## src/rtl/nzcv_flag_unit_pkg.sv

```systemverilog
// Shared definitions for the NZCV flag producer: flag bit positions, FSM encoding, reset default.
package nzcv_flag_unit_pkg;

    localparam int unsigned FLAG_N = 3;
    localparam int unsigned FLAG_Z = 2;
    localparam int unsigned FLAG_C = 1;
    localparam int unsigned FLAG_V = 0;

    localparam int unsigned NZCV_W = 4;

    localparam logic [NZCV_W-1:0] RESET_NZCV_DEFAULT = 4'b0000;

    typedef enum logic {
        EMPTY = 1'b0,
        FULL  = 1'b1
    } stage_state_t;

endpackage

```

## src/rtl/nzcv_flag_unit_calc.sv

```systemverilog
// Combinational N/Z/C/V generation from an ALU/shifter result.
module nzcv_calc
    import nzcv_flag_unit_pkg::*;
#(
    parameter int unsigned DATA_W = 32
) (
    input  logic [DATA_W-1:0] result,
    input  logic              alu_c,
    input  logic              alu_v,
    input  logic              shf_c,
    input  logic              logical,
    input  logic              old_v,
    output logic [3:0]        nzcv_c
);

    always_comb begin
        nzcv_c         = '0;
        nzcv_c[FLAG_N] = result[DATA_W-1];
        nzcv_c[FLAG_Z] = (result == '0);
        nzcv_c[FLAG_C] = logical ? shf_c : alu_c;
        // logical ops leave overflow untouched
        nzcv_c[FLAG_V] = logical ? old_v : alu_v;
    end

endmodule

```

## src/rtl/nzcv_flag_unit.sv

```systemverilog
// NZCV producer: one-entry staging of S-bit results, MSR writes, exception save/restore.
// Optional: define NZCV_BYPASS_EN to forward the staged flags and allow back-to-back updates.
module nzcv_flag_unit
    import nzcv_flag_unit_pkg::*;
#(
    parameter int unsigned DATA_W     = 32,
    parameter logic [3:0]  RESET_NZCV = RESET_NZCV_DEFAULT
) (
    input  logic              clk,
    input  logic              rst_n,
    input  logic              upd_valid,
    output logic              upd_ready,
    input  logic [DATA_W-1:0] upd_result,
    input  logic              upd_alu_c,
    input  logic              upd_alu_v,
    input  logic              upd_shf_c,
    input  logic              upd_logical,
    input  logic              upd_s,
    input  logic              upd_cond_pass,
    input  logic              msr_valid,
    output logic              msr_ready,
    input  logic [3:0]        msr_nzcv,
    input  logic              commit_en,
    input  logic              flush,
    input  logic              exc_entry,
    input  logic              exc_return,
    output logic [3:0]        nzcv,
    output logic [3:0]        nzcv_fwd,
    output logic [3:0]        saved_nzcv,
    output logic              pending
);

    stage_state_t state_q, state_d;
    logic [3:0]   stage_q, stage_d;
    logic [3:0]   nzcv_q, nzcv_d;
    logic [3:0]   saved_q, saved_d;
    logic [3:0]   newest_c;
    logic [3:0]   calc_c;
    logic         commit_c;
    logic         upd_acc_c;
    logic         msr_acc_c;
    logic         stage_load_c;

    assign newest_c = (state_q == FULL) ? stage_q : nzcv_q;

    nzcv_calc #(
        .DATA_W (DATA_W)
    ) u_calc (
        .result  (upd_result),
        .alu_c   (upd_alu_c),
        .alu_v   (upd_alu_v),
        .shf_c   (upd_shf_c),
        .logical (upd_logical),
        .old_v   (newest_c[FLAG_V]),
        .nzcv_c  (calc_c)
    );

    // State and flag registers
    always_ff @(posedge clk) begin
        if (!rst_n) begin
            state_q <= EMPTY;
            stage_q <= RESET_NZCV;
            nzcv_q  <= RESET_NZCV;
            saved_q <= RESET_NZCV;
        end else begin
            state_q <= state_d;
            stage_q <= stage_d;
            nzcv_q  <= nzcv_d;
            saved_q <= saved_d;
        end
    end

    // Next-state and next-flag logic
    always_comb begin
        state_d      = state_q;
        stage_d      = stage_q;
        nzcv_d       = nzcv_q;
        saved_d      = saved_q;
        upd_acc_c    = upd_valid && upd_ready;
        msr_acc_c    = msr_valid && msr_ready;
        commit_c     = (state_q == FULL) && commit_en && !flush && !exc_return;
        stage_load_c = upd_acc_c && upd_s && upd_cond_pass && !flush;

        if (flush || exc_return) begin
            state_d = EMPTY;
        end else if (stage_load_c) begin
            state_d = FULL;
            stage_d = calc_c;
        end else if (commit_c) begin
            state_d = EMPTY;
        end

        // restore beats MSR, MSR beats a same-cycle commit
        if (exc_return) begin
            nzcv_d = saved_q;
        end else if (msr_acc_c) begin
            nzcv_d = msr_nzcv;
        end else if (commit_c) begin
            nzcv_d = stage_q;
        end

        if (exc_entry && !exc_return) begin
            saved_d = commit_c ? stage_q : nzcv_q;
        end
    end

    // Handshake and flag outputs
    always_comb begin
        upd_ready = 1'b0;
        msr_ready = 1'b0;
        pending   = (state_q == FULL);
        nzcv_fwd  = nzcv_q;
        if (rst_n) begin
            msr_ready = ((state_q == EMPTY) || commit_en) && !exc_entry && !exc_return;
            upd_ready = msr_ready && !msr_valid;
        end
`ifdef NZCV_BYPASS_EN
        if (state_q == FULL) begin
            nzcv_fwd = stage_q;
        end
`else
        upd_ready = upd_ready && (state_q == EMPTY);
`endif
    end

    assign nzcv       = nzcv_q;
    assign saved_nzcv = saved_q;

endmodule

```

## config.mk

```make
export PLATFORM = asap7
export DESIGN_NAME = nzcv_flag_unit
export DESIGN_NICKNAME = d
export VERILOG_FILES = /design/src/rtl/nzcv_flag_unit_pkg.sv /design/src/rtl/nzcv_flag_unit_calc.sv /design/src/rtl/nzcv_flag_unit.sv
export SDC_FILE = /design/constraint.sdc
export NUM_CORES = 1
export LEC_CHECK = 0
export ABC_AREA = 1
export BUFFER_PORTS_ARGS = -buffer_cell BUFx3_ASAP7_75t_R
export CORE_UTILIZATION = 48
export CORNER = WC
export CTS_CLUSTER_SIZE = 20
export DETAILED_ROUTE_END_ITERATION = 6
export GPL_TIMING_DRIVEN = 0
export PLACE_DENSITY = 0.91
export SLEW_MARGIN = 20
export SYNTH_ARGS = -nofsm -noshare
export SYNTH_HDL_FRONTEND = slang
export SYNTH_SLANG_ARGS = --single-unit
```

## constraint.sdc

```tcl
# times in ps, capacitances in fF
create_clock -name clk -period 410 [get_ports clk]
set_clock_uncertainty 20 [all_clocks]
set_input_delay 82 -clock clk [delete_from_list [all_inputs] [get_ports clk]]
set_output_delay 82 -clock clk [all_outputs]
set_load 10 [all_outputs]
```

==> results of run 1 <==
stage by stage:
step | std cells | TNS, ps | cell area (um^2) | hold slack (ps)
2_1_floorplan | 146 | 0 | 16.94 | 55.40
3_3_place_gp | 250 | 0 | 23.59 | 57.40
3_5_place_dp | 250 | 0 | 23.59 | 58.53
4_1_cts | 255 | 0 | 24.12 | 18.38
5_1_grt | 258 | -1.819 | 24.39 | 15.59
6_report | 258 | 0 | 24.39 | 19.15
timing repair:
item,4_1_cts,5_1_grt
setup endpoints to repair,1,2
resized for setup,1,3
hold buffers,0,0
setup buffers,1,3
where the power goes:
part	total [mW]	internal (mW)	switching [mW]	leakage (nW)
Clock	0.0243	0.0138	0.0105	7.07
Combinational	0.0329	0.0149	0.0176	279
Sequential	0.0313	0.0307	0.000514	34.0
Total	0.0884	0.0595	0.0286	320
routing by layer:
metal  up-vias  GRT usage, %  share of wire, %
M1         587             -                 -
M2         638         11.86                30
M3          83         14.02                46
M4          33         5.165                15
M5           0         3.571               8.1
M6           0             0                 0
M7           -             0                 0
cell usage after synthesis (all sizes together):
cell type	n	area, um^2
AND2	2	0.1750
AO21	4	0.3499
AOI21	6	0.6998
AOI211	1	0.1750
BUF	7	0.8894
DFFHQN	13	3.791
INV	26	1.400
NAND2	19	1.662
NAND3	7	1.385
NOR2	34	3.208
NOR3	3	0.6124
OA21	8	0.8165
OAI21	13	1.516
OR3	3	0.2624
cell families (layout without fill, tap and decap cells):
logic type      Yosys count  after routing
buf+inv                  33            103
compound gates           32             32
flops                    13             13
simple gates             68             68
tightest hold or removal path: cells and delay by family:
| family | cells | cell delay, ps |
|---|---|---|
| compound gates | 2 | 23 |
| buf+inv | 1 | 24 |
worst min-delay path by stage:
stage	startpoint	end	slack [ps]	cells after the start
2_1_floorplan	stage_q[0]	stage_q[0]	55	1
3_3_place_gp	stage_q[0]	stage_q[0]	57	1
3_5_place_dp	stage_q[1]	stage_q[1]	59	1
4_1_cts	rst_n	stage_q[1]	18	3
5_1_grt	rst_n	stage_q[1]	16	3
6_report	rst_n	stage_q[3]	19	3
area by class of cell:
class	instances	share of cell area, %
Inverter	26	5.798
Tap cell	42	5.021
Clock buffer	4	1.733
Multi-Input combinational cell	100	44.53
Timing Repair Buffer	66	23.73
Sequential cell	13	15.54
Buffer	7	3.646
state kept, by name, indices dropped and copies added (netlist names):
register	cells
nzcv	4
pending	1
stage_q	4
saved_nzcv	4
==> metrics.md, run 1 <==
| Metric | Value |
|---|---|
| Area delta synth->final | `43.98%` |
| Main combinational cell family by area after synthesis | `simple AND/OR/NAND/NOR gates` |
| Worst Setup EP | `msr_ready` |
| Detailed Routing Iterations Pass 1 | `2` |
| Worst path top cell family by delay | `flip-flops` |
| Routed length on M4 | `around 50 um` |
| First-pass GRT wire length | `between 500 and 600 um` |
| Syn Inst Count | `roughly 150` |
| Critical Path Start | `pending` |
| Worst-path clk slew | `42 ps` |
| Initial Utilization | `50.76%` |
| Final Core Density | `approximately 73%` |
| Mean Syn Cell Area | `between 0.1 and 0.15 um^2` |
| CP Class | `reg2out` |
| NumNets Final | `around 270` |
| Reg2reg end | `nzcv[1]` |
| Least-Margin Pin Slew | `just under 90 ps` |
| Commonest non-fill, non-tap cell in the layout | `BUFx3` |
| WP depth | `4` |
| Ys Warns | `1` |
| R2R Setup Slk | `64 ps` |
| DP Wirelength | `between 200 and 300 um` |
| CTS Sinks | `13` |
| CP startpoint kind | `register` |
| Vias | `around 1300` |
| Vias in the first global route | `~1400` |
| Final setup violation count | `0` |
| Final worst setup slack | `~10 ps` |
| Worst Setup End Kind | `primary output` |
| Clk buf depth | `2` |
| Status | `complete, no violations` |
| PD cells | `roughly 3600 nW/um^2` |
| Min Tclk post-route | `399.6 ps` |
| Crit path max fanout | `3` |
| Crit-path cells | `BUFx3 > NOR2x2 > NOR2x1 > BUFx4f` |
| Seq/Total Area, Yosys | `approximately 22%` |
| Clock latency on the worst-skew pair | `65 ps` |
| Die Y | `between 7 and 8 um` |
| Crit path DAT | `~300 ps` |
| Antenna diode count | `0` |
| CP max-delay cell | `DFFHQNx1` |
| Root Driver | `BUFx2` |
| CP Buf/Inv Count | `2` |
| Slew Limit Headroom | `72.51%` |
| Total power draw | `88.41 uW` |
| Core area | `33.37 um^2` |
| Vias/cell | `~5.2` |
| I/O Buffers | `62` |
| Worst EP required | `between 300 and 400 ps` |
| Most frequent cells in the layout | `BUFx3, NOR2x1, INVx1, NAND2x1` |
| Crit-path max cell delay | `around 100 ps` |
| Reg-to-reg critical path startpoint | `pending` |
| Die ar. | `approximately 63 um^2` |
| WL M2 | `between 90 and 100 um` |
| TritonCTS Buffers | `3` |
| Fmax | `between 2000 and 3000 MHz` |
| CTS tree | `built` |
| Wire per inst | `around 1.3 um` |
| Multi-input gate area | `between 10 and 15 um^2` |
| Die width | `7.941 um` |
| Register Area | `3.791 um^2` |
| WL final | `between 300 and 400 um` |
| Synth Register Bits | `13` |
| Hold Violations, Final | `0` |
| Compound-Gate Fraction of Synth Area | `between 20% and 30%` |
| Synth cell types | `21` |
| Share of cells above drive strength 1 | `45.83%` |
| Remaining DRCs | `0` |
| Simple-gate share of the synthesized area | `about 43%` |
| XOR/XNOR Fraction of Synth Area | `0%` |
| I/O pins | `65` |
| Largest net degree at the start of global routing | `10` |
| Pre-CTS WS | `approximately 46 ps` |
| M3 WL | `between 150 and 200 um` |
| Synthesized cell area | `16.94 um^2` |
| Adder-cell share of the synthesized area | `0%` |
| GPL Wtd Cong | `0.4967` |
| Leakage | `320.0 nW` |
| Max-Cap Viols | `0` |
| Hold crit path type | `in2reg` |
| Total congestion overflow | `0` |
| GRT Overall Usage | `between 7 and 8%` |
| Htree depth | `1` |
| Post-route ant nets | `0` |
| Layout fillers | `~180` |
| Initial DRC Count | `20` |
| VDD IR max | `slightly above 0.003 V` |
| Tcrit/Tclk final | `between 90% and 100%` |
| Post-synthesis net count | `about 200` |
| Max-slew violation count | `0` |
| Std-Cell Rows | `21` |
| Worst R2R Path Depth | `7` |
Note: power is estimated with default switching activity, not from simulation.
==> run 2: changes to the inputs <==
--- a/config.mk
+++ b/config.mk
@@ -13,6 +13,7 @@
 export DETAILED_ROUTE_END_ITERATION = 6
 export GPL_TIMING_DRIVEN = 0
 export PLACE_DENSITY = 0.91
+export RECOVER_POWER = 50
 export SLEW_MARGIN = 20
 export SYNTH_ARGS = -nofsm -noshare
 export SYNTH_HDL_FRONTEND = slang
==> run 2 against run 1 <==
- critical path depth is the same
- routed wire length grew 0.30%
- total power shrank 0.65%
- maximum frequency grew 0.19%
- largest cell class unchanged
- first-iteration DRC count is the same
==> metrics.md, run 2 (synthesis results as in run 1) <==
| Metric | Value |
|---|---|
| NumNets Final | `267 (unchanged)` |
| Hold Violations, Final | `0 (unchanged)` |
| Detailed Routing Iterations Pass 1 | `2 (unchanged)` |
| Clock power share | `27.5% (about the same)` |
| Final worst setup slack | `11.15 ps (was 10.40 ps)` |
| Wire per inst | `1.291 um (was 1.287 um)` |
| Status | `complete, no violations (unchanged)` |
| Comb pwr share | `36.9% (was 37.2%)` |
| CP Class | `reg2out (unchanged)` |
| Die ar. | `63.06 um^2 (unchanged)` |
| Sequential cell fraction of total power | `35.6% (was 35.4%)` |
| Vias in the first global route | `1391 (unchanged)` |
| M2 usage | `11.86% (unchanged)` |
| Clk buf depth | `2 (unchanged)` |
| First-pass GRT wire length | `548 um (unchanged)` |
| TritonCTS Buffers | `3 (unchanged)` |
| Post-route ant nets | `0 (unchanged)` |
| Root Driver | `BUFx2 (unchanged)` |
| Slew Limit Headroom | `58.56% (was 72.51%)` |
| Commonest non-fill, non-tap cell in the layout | `BUFx3 (unchanged)` |
| CP max-delay cell | `DFFHQNx1 (unchanged)` |
| I/O pins | `65 (unchanged)` |
| Non-Filler Instances | `258 (unchanged)` |
| Finished layout cell area | `24.13 um^2 (was 24.39 um^2)` |
| Std-Cell Rows | `21 (unchanged)` |
| Crit path DAT | `297 ps (was 298 ps)` |
| Placed Cells | `250 (unchanged)` |
| Post-placement cell area | `23.59 um^2 (unchanged)` |
| CTS tree | `built (unchanged)` |
| Clock latency on the worst-skew pair | `65 ps (about the same)` |
| Hold buffers post-CTS | `0 (unchanged)` |
| Worst Hold Slack | `20.02 ps (was 19.15 ps)` |
| Tcrit/Tclk final | `97.28% (was 97.46%)` |
| DP Wirelength | `291.2 um (unchanged)` |
| CP startpoint kind | `register (unchanged)` |
| Worst EP required | `308 ps (about the same)` |
| PD cells | `3640 nW/um^2 (was 3625 nW/um^2)` |
| WL M2 | `100 um (was 99 um)` |
| Antenna diode count | `0 (unchanged)` |
| VDD IR max | `0.003092 V (was 0.003099 V)` |
| GRT busiest layer | `M3 (unchanged)` |
| Htree depth | `1 (unchanged)` |
| Initial Utilization | `50.76% (unchanged)` |
| Largest net degree at the start of global routing | `10 (unchanged)` |
| Crit-path cells | `BUFx3 > NOR2x2 > NOR2x1 > BUFx4f (unchanged)` |
| Routed length on M4 | `51 um (was 50 um)` |
| Pint | `59.24 uW (was 59.49 uW)` |
| Die width | `7.941 um (unchanged)` |
| R2R Setup Slk | `47 ps (was 64 ps)` |
| Worst path top cell family by delay | `flip-flops (unchanged)` |
| WL final | `333 um (was 332 um)` |
| Fin Setup TNS | `0 ps (unchanged)` |
| CTS Sinks | `13 (unchanged)` |
| Remaining DRCs | `0 (unchanged)` |
| M3 WL | `154 um (unchanged)` |
| Vias | `1357 (was 1341)` |
| CP Buf/Inv Count | `2 (unchanged)` |
| Crit-path max cell delay | `100 ps (about the same)` |
| Fmax | `2507 MHz (was 2503 MHz)` |
| Area delta synth->final | `42.43% (was 43.98%)` |
| Share of cells above drive strength 1 | `44.91% (was 45.83%)` |
| GPL Wtd Cong | `0.4967 (unchanged)` |
| Most frequent cells in the layout | `BUFx3, NOR2x1, INVx1, NAND2x1, BUFx2 (was BUFx3, NOR2x1, INVx1, NAND2x1)` |
| GRT Overall Usage | `7.019% (unchanged)` |
| GR M4 Demand/Resource | `5.165% (unchanged)` |
| Worst Setup End Kind | `primary output (unchanged)` |
| Sw Ratio | `32.21% (was 32.35%)` |
| Initial DRC Count | `20 (unchanged)` |
| Min Tclk post-route | `398.8 ps (was 399.6 ps)` |
| Pre-CTS WS | `46.01 ps (unchanged)` |
| Max-slew violation count | `0 (unchanged)` |
| Crit path max fanout | `3 (unchanged)` |
| Hold crit path type | `in2reg (unchanged)` |
| Die Y | `7.941 um (unchanged)` |
| M3 usage | `14.02% (unchanged)` |
| I/O Buffers | `62 (unchanged)` |
| Least-Margin Pin Slew | `132.6 ps (was 87.95 ps)` |
| Core area | `33.37 um^2 (unchanged)` |
| Total congestion overflow | `0 (unchanged)` |
| Sw Pwr | `28.29 uW (was 28.60 uW)` |
| Final setup violation count | `0 (unchanged)` |
| Leakage | `313.8 nW (was 320.0 nW)` |
| Max-Cap Viols | `0 (unchanged)` |
| Vias/cell | `5.260 (was 5.198)` |
| Worst-path clk slew | `42 ps (about the same)` |
## run 2: cell types whose count changed in the layout (fill, tap and decap cells not counted)
cell	previous run	this run
NOR2x1	30	31
NAND3x2	2	1
BUFx2	11	16
BUFx3	61	56
NAND3x1	5	6
NOR2x2	4	3
## run 2: worst paths after layout
kind	cells after the start	endpoint	start
max	4	msr_ready	pending
min	3	stage_q[3]	rst_n
max reg2reg	7	nzcv[0]	pending
min reg2reg	1	stage_q[1]	stage_q[1]
## run 2: timing repair
action / in CTS / in global routing
endpoints found under the hold margin: 0 / 0
setup buffers: 1 / 3
resized for setup: 1 / 3
endpoints found under the setup margin: 1 / 2
pin swaps: 0 / 0
## run 2: per-layer routing
metal,vias to the layer above,part of all wire [%]
M7,-,0
M2,645,30
M6,0,0
M3,91,46
M1,588,-
M5,0,8.1
M4,33,15
## run 2: layout make-up
class | instances | area (um^2)
Buffer | 7 | 0.8894
Clock buffer | 4 | 0.4228
Fill cell | 182 | 9.244
Inverter | 26 | 1.414
Multi-Input combinational cell | 100 | 10.67
Sequential cell | 13 | 3.791
Tap cell | 42 | 1.225
Timing Repair Buffer | 66 | 5.715
## run 2: stage by stage
| stage | total power [mW] | utilization (%) |
|---|---|---|
| 2_1_floorplan | 0.05241 | - |
| 3_3_place_gp | 0.06509 | 70.69 |
| 3_5_place_dp | 0.06528 | 70.69 |
| 4_1_cts | 0.08858 | 72.26 |
| 5_1_grt | 0.09095 | 72.30 |
| 6_report | 0.08784 | 72.30 |
## run 2: power groups by stage
stage	logic (mW)	registers, mW	clock network (mW)
5_1_grt	0.0336	0.0313	0.0261
6_report	0.0324	0.0313	0.0241
3_3_place_gp	0.0326	0.0325	0
3_5_place_dp	0.0328	0.0325	0
4_1_cts	0.0329	0.0313	0.0244
2_1_floorplan	0.0200	0.0324	0
## run 2: tightest hold or removal path: stages
cell     delay [ps]
BUFx12f          24
OAI21x1          13
AOI21x1          11
==> run 3: changes to the inputs <==
--- a/config.mk
+++ b/config.mk
@@ -7,6 +7,7 @@
 export LEC_CHECK = 0
 export ABC_AREA = 1
 export BUFFER_PORTS_ARGS = -buffer_cell BUFx3_ASAP7_75t_R
+export CORE_ASPECT_RATIO = 1.75
 export CORE_UTILIZATION = 48
 export CORNER = WC
 export CTS_CLUSTER_SIZE = 20
==> run 3 against run 2 <==
- cell count up 4.3%
- clock power is 29% lower
- sequential cell count unchanged
- first-iteration DRC count is 120% higher
- core utilization decreased by 0.31 points
- cell area decreased by 0.12%
- non-clock buffer count is 3 lower
- sequential share of layout area barely moved
==> metrics.md, run 3 (synthesis results as in run 1) <==
| Metric | Value |
|---|---|
| GRT Overall Usage | `7.044% (was 7.019%)` |
| TritonCTS Buffers | `3 (unchanged)` |
| Crit path DAT | `296 ps (was 297 ps)` |
| Antenna diode count | `0 (unchanged)` |
| Detailed Routing Iterations Pass 1 | `2 (unchanged)` |
| I/O pins | `65 (unchanged)` |
| R2R Setup Slk | `63 ps (was 47 ps)` |
| Std-Cell Rows | `28 (was 21)` |
| Commonest non-fill, non-tap cell in the layout | `BUFx3 (unchanged)` |
| NumNets Final | `264 (was 267)` |
| Vias | `1320 (was 1357)` |
| Slew Limit Headroom | `58.33% (was 58.56%)` |
| Final setup violation count | `0 (unchanged)` |
| Vias in the first global route | `1393 (was 1391)` |
| Vias/cell | `4.907 (was 5.260)` |
| Share of cells above drive strength 1 | `43.66% (was 44.91%)` |
| Area delta synth->final | `42.25% (was 42.43%)` |
| I/O Buffers | `62 (unchanged)` |
| Crit path max fanout | `3 (unchanged)` |
| WL final | `344 um (was 333 um)` |
| Initial DRC Count | `44 (was 20)` |
| Reg-to-reg critical path startpoint | `pending (unchanged)` |
| Root Driver | `BUFx2 (unchanged)` |
| Largest net degree at the start of global routing | `10 (unchanged)` |
| Die ar. | `63.98 um^2 (was 63.06 um^2)` |
| Worst EP required | `308 ps (about the same)` |
| Post-route ant nets | `0 (unchanged)` |
| Worst Setup End Kind | `primary output (unchanged)` |
| GPL Wtd Cong | `0.5162 (was 0.4967)` |
| Max-Cap Viols | `0 (unchanged)` |
| Leakage | `302.9 nW (was 313.8 nW)` |
| Worst hold endpoint | `stage_q[3] (unchanged)` |
| Wire per inst | `1.279 um (was 1.291 um)` |
| Most frequent cells in the layout | `BUFx3, NOR2x1, INVx1, NAND2x1, BUFx2 (unchanged)` |
| Worst R2R Path Depth | `6 (was 7)` |
| Hold Violations, Final | `0 (unchanged)` |
| Clk buf depth | `2 (unchanged)` |
| Worst-path clk slew | `37 ps (was 42 ps)` |
| Total power draw | `80.90 uW (was 87.84 uW)` |
| Max-slew violation count | `0 (unchanged)` |
| Least-Margin Pin Slew | `133.3 ps (was 132.6 ps)` |
| RSZ-0062 raised after global routing | `false` |
| PD cells | `3357 nW/um^2 (was 3640 nW/um^2)` |
| Fmax | `2511 MHz (was 2507 MHz)` |
| Htree depth | `1 (unchanged)` |
| Hold_sp | `rst_n (unchanged)` |
| Min Tclk post-route | `398.3 ps (was 398.8 ps)` |
| Total congestion overflow | `0 (unchanged)` |
| Reg2reg end | `nzcv[1] (was nzcv[0])` |
| Tcrit/Tclk final | `97.14% (was 97.28%)` |
| VDD IR max | `0.001728 V (was 0.003092 V)` |
| Hold crit path type | `in2reg (unchanged)` |
| First-pass GRT wire length | `576 um (was 548 um)` |
| Remaining DRCs | `0 (unchanged)` |
| Die Y | `9.858 um (was 7.941 um)` |
| Hold path cells | `3 (unchanged)` |
| Initial Utilization | `50.61% (was 50.76%)` |
| Status | `complete, no violations (unchanged)` |
| CTS tree | `built (unchanged)` |
| Clock latency on the worst-skew pair | `61 ps (was 65 ps)` |
| Die width | `6.490 um (was 7.941 um)` |
| Fin Setup TNS | `0 ps (unchanged)` |
| CP Class | `reg2out (unchanged)` |
| CTS Sinks | `13 (unchanged)` |
| CP startpoint kind | `register (unchanged)` |
| Core area | `33.48 um^2 (was 33.37 um^2)` |
| DP Wirelength | `324.1 um (was 291.2 um)` |
## run 3: final cells by class
cell class,count,area [um^2]
Multi-Input combinational cell,100,10.61
Fill cell,199,9.375
Timing Repair Buffer,63,5.468
Sequential cell,13,3.791
Tap cell,56,1.633
Inverter,26,1.414
Buffer,7,0.8894
Clock buffer,4,0.2916
## run 3: per-layer routing
| metal | routed length [um] | vias up | track usage [%] |
|---|---|---|---|
| M1 | - | 582 | - |
| M2 | 105 | 633 | 11.41 |
| M3 | 181 | 85 | 15.63 |
| M4 | 43 | 20 | 4.362 |
| M5 | 14 | 0 | 2.696 |
| M6 | 0 | 0 | 0 |
| M7 | 0 | - | 0 |
## run 3: timing repair
item | in CTS | in global routing
setup endpoints to repair | 1 | 1
endpoints found under the hold margin | 0 | 0
hold buffers | 0 | 0
setup buffers | 1 | 0
resized for setup | 0 | 2
## run 3: report_power, final
group	switching (mW)	internal [mW]	total [mW]
sequential	0.000532	0.0308	0.0313
combinational	0.0174	0.0147	0.0323
clock	0.00953	0.00769	0.0172
total	0.0275	0.0531	0.0809
## run 3: through the flow
step	instance area, um^2	util (%)	hold slack, ps	setup WS [ps]	cells
finish	24.10	71.99	26.65	11.74	269
CTS	24.36	72.78	24.72	1.396	269
floorplan	16.94	-	55.40	11.90	146
detailed placement	24.00	71.69	58.38	42.71	264
global route	24.10	71.99	25.52	4.517	269
global placement	24.00	71.69	57.67	47.00	264
## run 3: critical path, cell delays in order, from the launching register on
cell and delay, ps:
DFFHQNx1 95, BUFx2 48, NOR2x2 24, NOR2x1 20, BUFx3 47
## run 3: worst max path at each step
stage | start | endpoint | slack [ps]
2_1_floorplan | pending | upd_ready | 12
3_3_place_gp | pending | upd_ready | 47
3_5_place_dp | pending | upd_ready | 43
4_1_cts | pending | upd_ready | 1
5_1_grt | pending | msr_ready | 5
6_report | pending | msr_ready | 12
